$ cat src/rtl/stream_mux_rr_if.sv
// Bundle of N input streams, the arbitration override and the single output stream of stream_mux_rr.
interface stream_mux_rr_if #(
  parameter int WIDTH    = 8,
  parameter int CHANNELS = 4
);
  localparam int SEL_W = $clog2(CHANNELS);

  logic [CHANNELS*WIDTH-1:0] in_data;
  logic [CHANNELS-1:0]       in_valid;
  logic [CHANNELS-1:0]       in_last;
  logic [CHANNELS-1:0]       in_ready;
  logic                      force_en;
  logic [SEL_W-1:0]          force_sel;
  logic [WIDTH-1:0]          out_data;
  logic [SEL_W-1:0]          out_sel;
  logic                      out_last;
  logic                      out_valid;
  logic                      out_ready;

  modport slave (
    input  in_data, in_valid, in_last, force_en, force_sel, out_ready,
    output in_ready, out_data, out_sel, out_last, out_valid
  );

  modport master (
    output in_data, in_valid, in_last, force_en, force_sel, out_ready,
    input  in_ready, out_data, out_sel, out_last, out_valid
  );
endinterface

$ cat src/rtl/stream_mux_rr.sv
// N-channel stream multiplexer with round-robin or fixed-priority arbitration,
// packet locking on in_last and a single registered output stage.
module stream_mux_rr #(
  parameter int WIDTH    = 8,
  parameter int CHANNELS = 4,
  parameter int MODE     = 0
) (
  input  logic           clk,
  input  logic           reset_n,
  stream_mux_rr_if.slave bus
);
  localparam int SEL_W = $clog2(CHANNELS);
  localparam int unsigned NCH = CHANNELS;

  typedef enum logic {IDLE, LOCKED} state_t;

  state_t           state, state_next;
  logic [SEL_W-1:0] lock_ch, rr_ptr, grant, next_ptr;
  logic             grant_vld, load_ok, accept, grant_last, found;
  int unsigned      idx;

  always_comb begin
    grant     = '0;
    grant_vld = 1'b0;
    found     = 1'b0;
    idx       = 0;
    if (state == LOCKED) begin
      grant     = lock_ch;
      grant_vld = bus.in_valid[lock_ch];
    end else if (bus.force_en) begin
      grant = bus.force_sel;
      if (32'(bus.force_sel) < NCH)
        grant_vld = bus.in_valid[bus.force_sel];
    end else begin
      // Scan starts at rr_ptr for round-robin, at channel 0 for fixed priority.
      for (int unsigned i = 0; i < NCH; i++) begin
        idx = (MODE == 0) ? (32'(rr_ptr) + i) % NCH : i;
        if (!found && bus.in_valid[idx]) begin
          found = 1'b1;
          grant = SEL_W'(idx);
        end
      end
      grant_vld = found;
    end
  end

  // reset_n gates acceptance so no channel sees ready while reset is held.
  assign load_ok    = !bus.out_valid || bus.out_ready;
  assign accept     = reset_n && load_ok && grant_vld;
  assign grant_last = bus.in_last[grant];
  assign next_ptr   = (32'(grant) == NCH - 1) ? '0 : grant + 1'b1;

  always_comb begin
    bus.in_ready = '0;
    for (int unsigned i = 0; i < NCH; i++)
      bus.in_ready[i] = accept && (32'(grant) == i);
  end

  always_comb begin
    state_next = state;
    if (accept) begin
      if (state == IDLE && !grant_last)
        state_next = LOCKED;
      else if (state == LOCKED && grant_last)
        state_next = IDLE;
    end
  end

  always_ff @(posedge clk or negedge reset_n) begin
    if (!reset_n) begin
      state         <= IDLE;
      lock_ch       <= '0;
      rr_ptr        <= '0;
      bus.out_data  <= '0;
      bus.out_sel   <= '0;
      bus.out_last  <= 1'b0;
      bus.out_valid <= 1'b0;
    end else begin
      state <= state_next;
      if (accept) begin
        if (state == IDLE)
          lock_ch <= grant;
        if (grant_last)
          rr_ptr <= next_ptr;
        bus.out_data  <= bus.in_data[32'(grant)*WIDTH +: WIDTH];
        bus.out_sel   <= grant;
        bus.out_last  <= grant_last;
        bus.out_valid <= 1'b1;
      end else if (bus.out_ready) begin
        bus.out_valid <= 1'b0;
      end
    end
  end
endmodule
$ cat src/flat_wrapper.sv
// flat-port wrapper written by rule: the top's interface ports become plain ports
module stream_mux_rr_flat 
#(
  parameter int WIDTH    = 8,
  parameter int CHANNELS = 4,
  parameter int MODE     = 0
)
  (clk, reset_n, bus_in_data, bus_in_valid, bus_in_last, bus_force_en, bus_force_sel, bus_out_ready, bus_in_ready, bus_out_data, bus_out_sel, bus_out_last, bus_out_valid);
  stream_mux_rr_if #(.WIDTH(WIDTH), .CHANNELS(CHANNELS)) bus_i ();
  input  logic clk;
  input  logic reset_n;
  input wire logic [$bits(bus_i.in_data)-1:0] bus_in_data;
  input wire logic [$bits(bus_i.in_valid)-1:0] bus_in_valid;
  input wire logic [$bits(bus_i.in_last)-1:0] bus_in_last;
  input wire logic [$bits(bus_i.force_en)-1:0] bus_force_en;
  input wire logic [$bits(bus_i.force_sel)-1:0] bus_force_sel;
  input wire logic [$bits(bus_i.out_ready)-1:0] bus_out_ready;
  output wire logic [$bits(bus_i.in_ready)-1:0] bus_in_ready;
  output wire logic [$bits(bus_i.out_data)-1:0] bus_out_data;
  output wire logic [$bits(bus_i.out_sel)-1:0] bus_out_sel;
  output wire logic [$bits(bus_i.out_last)-1:0] bus_out_last;
  output wire logic [$bits(bus_i.out_valid)-1:0] bus_out_valid;
  assign bus_i.in_data = bus_in_data;
  assign bus_i.in_valid = bus_in_valid;
  assign bus_i.in_last = bus_in_last;
  assign bus_i.force_en = bus_force_en;
  assign bus_i.force_sel = bus_force_sel;
  assign bus_i.out_ready = bus_out_ready;
  assign bus_in_ready = bus_i.in_ready;
  assign bus_out_data = bus_i.out_data;
  assign bus_out_sel = bus_i.out_sel;
  assign bus_out_last = bus_i.out_last;
  assign bus_out_valid = bus_i.out_valid;
  stream_mux_rr #(.WIDTH(WIDTH), .CHANNELS(CHANNELS), .MODE(MODE)) u_core (.clk(clk), .reset_n(reset_n), .bus(bus_i));
endmodule
$ cat config.mk
export PLATFORM = ihp-sg13g2
export DESIGN_NAME = stream_mux_rr_flat
export DESIGN_NICKNAME = d
export VERILOG_FILES = /design/src/rtl/stream_mux_rr_if.sv /design/src/rtl/stream_mux_rr.sv /design/src/flat_wrapper.sv
export SDC_FILE = /design/constraint.sdc
export NUM_CORES = 1
export LEC_CHECK = 0
export BUFFER_PORTS_ARGS = -buffer_cell sg13g2_buf_2
export CAP_MARGIN = 20
export CORE_MARGIN = 17
export CORE_UTILIZATION = 48
export CTS_CLUSTER_DIAMETER = 120
export DETAILED_ROUTE_END_ITERATION = 16
export PLACE_DENSITY = 0.78
export SLEW_MARGIN = 30
export SYNTH_ARGS = -nofsm -noshare
export SYNTH_HDL_FRONTEND = slang
export SYNTH_SLANG_ARGS = --single-unit
$ cat constraint.sdc
create_clock -name clk -period 1.2 [get_ports clk]
set_input_delay 0.06 -clock clk [delete_from_list [all_inputs] [get_ports clk]]
set_output_delay 0.06 -clock clk [all_outputs]
set_load 0.005 [all_outputs]
==> flow_summary.toml, run 1 <==
[setup_path]
critical_path_buf_inv_count = 3
crit_path_max_fanout = 6
timing.setup.critical_path_class = "reg -> reg"
cp_data_required_time_ps = 1280
path_delay_family = "compound AO/OA/AOI/OAI gates"
crit_path_top_delay_cell = "sg13g2_dfrbpq_2"
endpoint_kind = "flop"
cp.arrival_ps = 1450
most_numerous_cell_on_the_critical_path = "sg13g2_o21ai_1"
critPathLaunchType = "flop"
path_cells = "nand2b_1 -> o21ai_1 -> and2_1 -> o21ai_1 -> o21ai_1 -> buf_4 -> buf_2 -> buf_1 -> a22oi_1 -> mux2_1"
worst_path_largest_cell_delay_ps = 200

[final_layout]
final_layout_net_count = 389
fill_cells = 310
layout.cells.non_filler = 344
seq_area_um2 = 838
final_common_cell = "sg13g2_buf_2"
multiInputGateArea_um2 = 2100
drive_gt1_share_pct = 32.8
layout.core_utilization_pct = 71.0
syn_to_final_growth_pct = 37.9
antennaDiodeCount = 0
layout.cells.most_common_list = "sg13g2_buf_2 (71), sg13g2_buf_1 (57), sg13g2_mux2_1 (39), sg13g2_nand2_1 (21), sg13g2_o21ai_1 (19)"

[status]
outcome = "finished, violations left"
violated_checks = "negative setup slack"

[route]
initialDrtViolationCount = 176
num_vias = 1969
wl_per_cell_um = 23.5
via_per_inst = 5.72
antenna_violating_nets_post_route = 0
drt-total-wl_um = 8070
drc = 0
dr.pass1.iters = 4

[synth]
syn_nets = 260
syn-cell-area_um2 = 3120
synth.avg_cell_area_um2 = 14.6
yosysTopAreaCell = "sg13g2_dfrbpq_1"
register_area_share_after_synthesis_pct = 26.7
synthTopCellsByArea = "sg13g2_dfrbpq_1 (27%), sg13g2_mux2_1 (23%), sg13g2_nand2_1 (5.6%)"
synthFlopType = "sg13g2_dfrbpq_1"
synth_seq_cells = 17
synth.lib_cells_used.distinct = 32
post_synth_inst_count = 214
yosysWarningCount = 1
area_fraction_of_the_dominant_cell_type_after_synthesis_pct = 26.7

[clock_network]
tritoncts = "done"
clkSlewWorstSetupHoldPaths_ps = 50
clock_tree.htree_level_count = 2
cts.sink_count = 17
cts_hold_repair.buffers = 0
clk_latency_ps = 200
cts_made_buffers = 5
clock_tree.buffer_depth = 2
clock_tree.root_cell = "sg13g2_buf_4"

[sta]
tightest_slew_ps = 247
fin_worst_hold_slack_ps = 58.8
final.setup_skew_ps = 7.53
timing.slew.headroom_pct = 90.1
tns_ps = -2250
max_freq_mhz = 729
layout_min_cycle_time_ps = 1370
timing_hold_violations_final = 0
setup_viol = 16
max_fanout_violation_count = 0
grt_setup_unrepaired = "yes"
timing_max_transition_violations_final = 0
final.period_utilization_pct = 114
final.setup.worst_slack_ps = -173

[global_routing]
grtUsageTotal_pct = 8.33
initial_antenna_violation_count = 0
grt_pass1_wl_um = 12000
number_of_global_route_vias_before_repair = 1989
grt_remaining_overflow = 0
grt_max_degree = 9

[floorplan]
core-area_um2 = 6060
placement_rows = 20
die_w_um = 115
dieHeight_um = 115
i_o_pin_cnt = 62
initial_utilization_pct = 51.5
tap-cell-count = 0
dieArea_um2 = 13100

[placement]
number_of_port_buffers = 61
dp.cells = 316
post-dp-hpwl_um = 6290
place.gp.congestion = 0.509

[hold_path]
hp-class = "in -> reg"

[power_and_ir_drop]
cellLeakagePower_uw = 0.138
power_density_nw_per_um2 = 933
ir_worst_vdd_mv = 13.0

[run]
maxCapViolations = 0
[synth_stat cells, types with 3 or more instances]
master           instances
sg13g2_nor2_1            8
sg13g2_a22oi_1          10
sg13g2_nand2b_1          9
sg13g2_mux2_1           39
sg13g2_a21oi_1           9
sg13g2_buf_4             3
sg13g2_nand2_1          24
sg13g2_and2_1            9
sg13g2_a221oi_1          5
sg13g2_nor2_2            4
sg13g2_nand3_1           3
sg13g2_a21o_1            9
sg13g2_inv_1            13
sg13g2_nor2b_1           3
sg13g2_nor3_1            3
sg13g2_o21ai_1          19
sg13g2_buf_8             4
sg13g2_buf_1             5
sg13g2_dfrbpq_1         17
[power breakdown]
| group | switching (µW) | total (µW) | internal [µW] |
|---|---|---|---|
| clock network | 160 | 321 | 161 |
| logic | 1050 | 2410 | 1360 |
| registers | 129 | 1290 | 1160 |
| total | 1340 | 4020 | 2680 |
[routing by layer]
metal	track usage (%)	wire, µm	up-vias	part of all wire, %
Metal2	20.9	4120	855	51
Metal4	0.516	558	2	6.9
Metal1	-	-	1028	-
Metal5	0	16	-	0.20
Metal3	12.9	3380	84	42
[worst paths after layout]
path                                       from                     end  slack [ps]  depth (start not counted)
setup / recovery               u_core.rr_ptr[0]  u_core.bus.out_data[4]        -170                         10
setup reg to reg               u_core.rr_ptr[0]  u_core.bus.out_data[4]        -170                         10
hold reg to reg            u_core.bus.out_valid    u_core.bus.out_valid         310                          2
hold / removal                    bus_out_ready    u_core.bus.out_valid          60                          3
max in group asynchronous               reset_n   u_core.bus.out_sel[0]         580                          3
min in group asynchronous               reset_n  u_core.bus.out_data[3]          90                          1
[tightest hold or removal path: stages]
cell and delay (ps):
sg13g2_buf_2 50, sg13g2_nand2b_1 70, sg13g2_nand2_1 40
[metrics by stage]
stage | instance area (µm²) | worst slack (ps) | total power, µW
2_1_floorplan | 3140 | -105 | 2660
3_3_place_gp | 3950 | -261 | 3310
3_5_place_dp | 3950 | -254 | 3360
4_1_cts | 4190 | -155 | 3800
5_1_grt | 4300 | -281 | 4260
6_report | 4300 | -173 | 4020
[sequential cells by signal (all words and copies together), names as in the netlist]
signal                flops
u_core.lock_ch            2
u_core.bus.out_data       8
u_core.bus.out_last       1
u_core.bus.out_valid      1
u_core.bus.out_sel        2
u_core.rr_ptr             2
u_core.state              1
[cell type report]
type	instances	area share (%)
Inverter	13	1.64
Clock buffer	5	1.69
Sequential cell	17	19.5
Multi-Input combinational cell	170	48.7
Timing Repair Buffer	136	28.1
Clock inverter	3	0.379
[cells by family (layout without fill, tap and decap cells)]
logic type | Yosys count | count (layout) | share of synthesized area (%)
AOI/OAI and AO/OA | 54 | 54 | 18.5
muxes | 41 | 41 | 25.1
and+or+nand+nor | 75 | 75 | 21.2
DFF | 17 | 17 | 26.7
buffers and inverters | 27 | 157 | 8.43
[what timing repair did]
action / in CTS / in global routing
gates resized for setup: 7 / 19
pin swaps: 16 / 11
setup buffers: 17 / 12
endpoints found under the setup margin: 17 / 21
Power figures use the tool's default switching activity.
==> inputs of run 2 (changes only) <==
--- a/config.mk
+++ b/config.mk
@@ -7,11 +7,13 @@
 export LEC_CHECK = 0
 export BUFFER_PORTS_ARGS = -buffer_cell sg13g2_buf_2
 export CAP_MARGIN = 20
+export CELL_PAD_IN_SITES_DETAIL_PLACEMENT = 1
+export CELL_PAD_IN_SITES_GLOBAL_PLACEMENT = 2
 export CORE_MARGIN = 17
-export CORE_UTILIZATION = 48
+export CORE_UTILIZATION = 29
 export CTS_CLUSTER_DIAMETER = 120
 export DETAILED_ROUTE_END_ITERATION = 16
-export PLACE_DENSITY = 0.78
+export PLACE_DENSITY_LB_ADDON = 0.1
 export SLEW_MARGIN = 30
 export SYNTH_ARGS = -nofsm -noshare
 export SYNTH_HDL_FRONTEND = slang
==> flow_summary.toml, run 2 (synthesis results as in run 1) <==
[route]
dr.pass1.iters = 4
metal3_length_um = 3480
drc = 0
num_vias = 1829
drt-total-wl_um = 8760
initialDrtViolationCount = 95
wirelength_metal2_um = 5080
metal4_wire_len_um = 199
via_per_inst = 5.43
antenna_violating_nets_post_route = 0
wl_per_cell_um = 26.0

[final_layout]
layout.cell_area.non_filler_um2 = 4280
antennaDiodeCount = 0
largest_reg_flops = 8
final_common_cell = "sg13g2_buf_2"
multiInputGateArea_um2 = 2100
drive_gt1_share_pct = 33.5
layout.core_utilization_pct = 42.2
fill_cells = 765
seq_area_um2 = 840
layout.cells.most_common_list = "sg13g2_buf_2 (69), sg13g2_buf_1 (50), sg13g2_mux2_1 (39), sg13g2_nand2_1 (22), sg13g2_o21ai_1 (19)"
syn_to_final_growth_pct = 37.3
regMostFlops = "u_core.bus.out_data"
final_layout_net_count = 382

[floorplan]
initial_utilization_pct = 30.8
i_o_pin_cnt = 62
die_w_um = 138
tap-cell-count = 0
dieArea_um2 = 19000
dieHeight_um = 138
placement_rows = 26
core-area_um2 = 10100

[sta]
grt_setup_unrepaired = "yes"
setup_viol = 17
tightest_slew_ps = 210
final.period_utilization_pct = 115
max_freq_mhz = 724
final.setup.worst_slack_ps = -182
timing_max_transition_violations_final = 0
timing.slew.headroom_pct = 91.6
max_fanout_violation_count = 0
layout_min_cycle_time_ps = 1380
final.setup_skew_ps = 2.18
timing_hold_violations_final = 0

[clock_network]
clock_tree.htree_level_count = 2
cts_made_buffers = 5
clock_tree.root_cell = "sg13g2_buf_4"
clk_latency_ps = 190
clock_tree.buffer_depth = 2
tritoncts = "done"
cts.sink_count = 17
clkSlewWorstSetupHoldPaths_ps = 40
cts_hold_repair.buffers = 0

[setup_path]
worst_r2r_endpoint = "u_core.rr_ptr[1]"
crit_path_max_fanout = 6
r2r_setup_slack_ps = -170
crit_path_top_delay_cell = "sg13g2_dfrbpq_2"
crit_cells = 10
critPathLaunchType = "flop"
worst_r2r_path_depth = 10
path_cells = "nand2b_2 -> a21oi_2 -> nor3_2 -> a221oi_1 -> buf_4 -> buf_8 -> nand2_2 -> nor2_2 -> buf_1 -> buf_2"
path_delay_family = "buffers and inverters"
endpoint_kind = "output pin"
cp.arrival_ps = 1320
cp_data_required_time_ps = 1140
timing.setup.critical_path_class = "reg -> out"
critical_path_buf_inv_count = 4
worst_path_largest_cell_delay_ps = 220
critical_path.reg2reg.startpoint = "u_core.rr_ptr[1]"

[global_routing]
grt_remaining_overflow = 0
grt_max_degree = 9
grt_pass1_wl_um = 13500
grtUsageTotal_pct = 6.31
number_of_global_route_vias_before_repair = 2057
initial_antenna_violation_count = 0

[power_and_ir_drop]
power_density_nw_per_um2 = 940
ir_worst_vdd_mv = 16.8
cellLeakagePower_uw = 0.357

[placement]
total_cell_area_at_the_placement_stage_um2 = 3960
post-dp-hpwl_um = 7240
place.gp.congestion = 0.533
number_of_port_buffers = 61

[hold_path]
timing.hold.worst_path_depth = 3
hp-class = "in -> reg"
hold_path_end = "u_core.bus.out_valid"
min_from = "bus_out_ready"

[status]
violated_checks = "negative setup slack"
outcome = "finished, violations left"

[run]
maxCapViolations = 0
## run 2: worst max path at each step
| stage | start | end | slack (ps) |
|---|---|---|---|
| floorplan | u_core.rr_ptr[1] | u_core.bus.out_data[3] | -110 |
| global placement | u_core.rr_ptr[1] | u_core.rr_ptr[0] | -160 |
| detailed placement | u_core.rr_ptr[1] | u_core.bus.out_data[5] | -190 |
| CTS | u_core.rr_ptr[1] | bus_in_ready[0] | -190 |
| global route | u_core.rr_ptr[1] | bus_in_ready[0] | -290 |
| finish | u_core.rr_ptr[1] | bus_in_ready[0] | -180 |
## run 2: where the power goes
part / total [µW] / switching (µW) / internal (µW)
clock network: 304 / 143 / 160
registers: 1290 / 128 / 1160
logic: 2430 / 1050 / 1380
total: 4030 / 1320 / 2710
## run 2: final cells by class
cell class | count | area share [%]
Clock buffer | 5 | 1.69
Clock inverter | 3 | 0.381
Inverter | 13 | 1.65
Multi-Input combinational cell | 170 | 48.9
Sequential cell | 17 | 19.6
Timing Repair Buffer | 129 | 27.7
## run 2: what timing repair did
action                                  CTS  global route
pin swaps                                22            12
resized for setup                        19             7
setup buffers                            13             5
endpoints found under the hold margin     0             0
endpoints found under the setup margin   17            20
## run 2: per-layer routing
layer	global-route usage (%)	vias to the layer above	part of all wire, %
Metal5	0	-	0
Metal1	-	1014	-
Metal2	16.7	797	58
Metal3	9.19	18	40
Metal4	0.391	0	2.3
## run 2: worst register-to-register path, delay by kind of cell (launching register included)
kind            cells  stage delay [ps]
compound gates      3              370
buf+inv             3              310
flops               1              220
mux                 1              110
simple gates        3              220
## run 2: stage by stage
stage	hold slack [ps]	setup slack (ps)	cells	setup TNS, ps	total power (µW)
CTS	72.7	-189	333	-2170	4000
global placement	270	-157	316	-1440	3430
floorplan	157	-105	214	-662	2660
detailed placement	277	-194	316	-1900	3450
global route	76.2	-285	337	-3720	4340
finish	70.8	-182	337	-1950	4030
==> inputs of run 3 (changes only) <==
--- a/config.mk
+++ b/config.mk
@@ -13,6 +13,7 @@
 export CORE_UTILIZATION = 29
 export CTS_CLUSTER_DIAMETER = 120
 export DETAILED_ROUTE_END_ITERATION = 16
+export GPL_TIMING_DRIVEN = 0
 export PLACE_DENSITY_LB_ADDON = 0.1
 export SLEW_MARGIN = 30
 export SYNTH_ARGS = -nofsm -noshare
==> flow_summary.toml, run 3 (synthesis results as in run 1) <==
[sta]
timing_hold_violations_final = 0
final.period_utilization_pct = 123
timing_max_transition_violations_final = 0
setup_viol = 18
fin_worst_hold_slack_ps = 77.7
grt_setup_unrepaired = "yes"
tightest_slew_ps = 230
layout_min_cycle_time_ps = 1480
max_freq_mhz = 676
final.setup.worst_slack_ps = -280
final.setup_skew_ps = 1.33
timing.slew.headroom_pct = 90.8
max_fanout_violation_count = 0

[setup_path]
worst_r2r_endpoint = "u_core.bus.out_data[2]"
path_cells = "buf_1 -> nand2_2 -> a21oi_2 -> nor3_2 -> buf_1 -> mux2_1 -> a221oi_1 -> a21oi_1 -> a21o_1"
timing.setup.critical_path_class = "reg -> reg"
cp_data_required_time_ps = 1270
critical_path.reg2reg.startpoint = "u_core.rr_ptr[1]"
worst_r2r_path_depth = 9
cp.arrival_ps = 1550
crit_path_top_delay_cell = "sg13g2_a221oi_1"
r2r_setup_slack_ps = -280
most_numerous_cell_on_the_critical_path = "sg13g2_buf_1"
crit_path_max_fanout = 5
worst_path_largest_cell_delay_ps = 220
endpoint_kind = "flop"
worstSetupEndpoint = "u_core.bus.out_data[2]"
critPathLaunchType = "flop"
setup.worst_path.start = "u_core.rr_ptr[1]"

[floorplan]
placement_rows = 26
dieHeight_um = 138
dieArea_um2 = 19000
tap-cell-count = 0
initial_utilization_pct = 30.8
i_o_pin_cnt = 62
die_w_um = 138
core-area_um2 = 10100

[clock_network]
cts_made_buffers = 5
clock_tree.buffer_depth = 2
clock_tree.htree_level_count = 2
clock_tree.root_cell = "sg13g2_buf_4"
tritoncts = "done"
cts_hold_repair.buffers = 0
clkSlewWorstSetupHoldPaths_ps = 40
clk_latency_ps = 180
cts.sink_count = 17

[run]
maxCapViolations = 0

[placement]
place.gp.congestion = 0.528
post-place-ws_ps = -552
number_of_port_buffers = 58
post-dp-hpwl_um = 6860
dp.cells = 289

[route]
wl_per_cell_um = 26.3
initialDrtViolationCount = 72
drc = 0
drt-total-wl_um = 8800
via_per_inst = 5.44
dr.pass1.iters = 4
num_vias = 1816
antenna_violating_nets_post_route = 0

[power_and_ir_drop]
power_density_nw_per_um2 = 983
ir_worst_vdd_mv = 7.10
cellLeakagePower_uw = 0.354

[final_layout]
largest_reg_flops = 8
final_layout_net_count = 379
layout.core_utilization_pct = 44.3
antennaDiodeCount = 0
fill_cells = 742
layout.cells.most_common_list = "sg13g2_buf_2 (72), sg13g2_mux2_1 (39), sg13g2_buf_1 (33), sg13g2_nand2_1 (22), sg13g2_o21ai_1 (19)"
regMostFlops = "u_core.bus.out_data"
layout.cells.non_filler = 334
syn_to_final_growth_pct = 44.1
drive_gt1_share_pct = 37.7
final_common_cell = "sg13g2_buf_2"

[global_routing]
grt_pass1_wl_um = 13800
grt_max_degree = 9
initial_antenna_violation_count = 0
grt_remaining_overflow = 0
number_of_global_route_vias_before_repair = 2001
grtUsageTotal_pct = 6.37

[status]
violated_checks = "negative setup slack"
outcome = "finished, violations left"

[hold_path]
hp-class = "in -> reg"
run 3: cell count changes in the layout (fill, tap and decap cells not counted), sizes merged:
| cell | change |
|---|---|
| buf | -3 |
run 3: worst min path at each step:
stage / from / end / slack (ps) / depth (start not counted)
2_1_floorplan: reset_n / u_core.bus.out_data[0] / 160 / 0
3_3_place_gp: bus_out_ready / u_core.bus.out_valid / 270 / 3
3_5_place_dp: bus_out_ready / u_core.bus.out_valid / 270 / 3
4_1_cts: bus_out_ready / u_core.bus.out_valid / 70 / 3
5_1_grt: bus_out_ready / u_core.bus.out_valid / 90 / 3
6_report: bus_out_ready / u_core.bus.out_valid / 80 / 3
run 3: stage by stage:
stage	total power (µW)	cell area (µm²)	TNS, ps
finish	4420	4500	-3930
global placement	3230	3660	-3430
global route	4740	4500	-5880
detailed placement	3330	3780	-6860
floorplan	2660	3140	-662
CTS	4290	4370	-3760
run 3: repair_timing:
item	in CTS	in global routing
pin swaps	15	22
resized for setup	42	21
setup buffers	35	9
setup endpoints to repair	19	21
endpoints found under the hold margin	0	0
run 3: metal layers:
metal | wire (µm) | share of wire, % | vias up | track usage [%]
Metal1 | - | - | 1008 | -
Metal4 | 69 | 0.78 | 0 | 0
Metal2 | 5050 | 57 | 795 | 16.8
Metal3 | 3680 | 42 | 13 | 9.61
Metal5 | 0 | 0 | - | 0
run 3: final cells by class:
class	count	area, µm²	area share, %
buffer	13	201	4.48
clock buffer	5	72.6	1.61
clock inverter	3	16.3	0.363
sequential	17	838	18.6
multi-input combinational	170	2080	46.2
inverter	13	72.6	1.61
timing repair buffer	113	1220	27.0
run 3: where the power goes:
group,internal [µW],total [µW],switching (µW)
combinational,1720,2850,1130
sequential,1160,1270,113
clock,160,298,138
run 3: worst max-delay path: cells and delay by family, from the launching register on:
family / cells / cell delay (ps)
compound gates: 4 / 550
buf+inv: 2 / 210
flops: 1 / 210
mux: 1 / 160
simple gates: 2 / 240
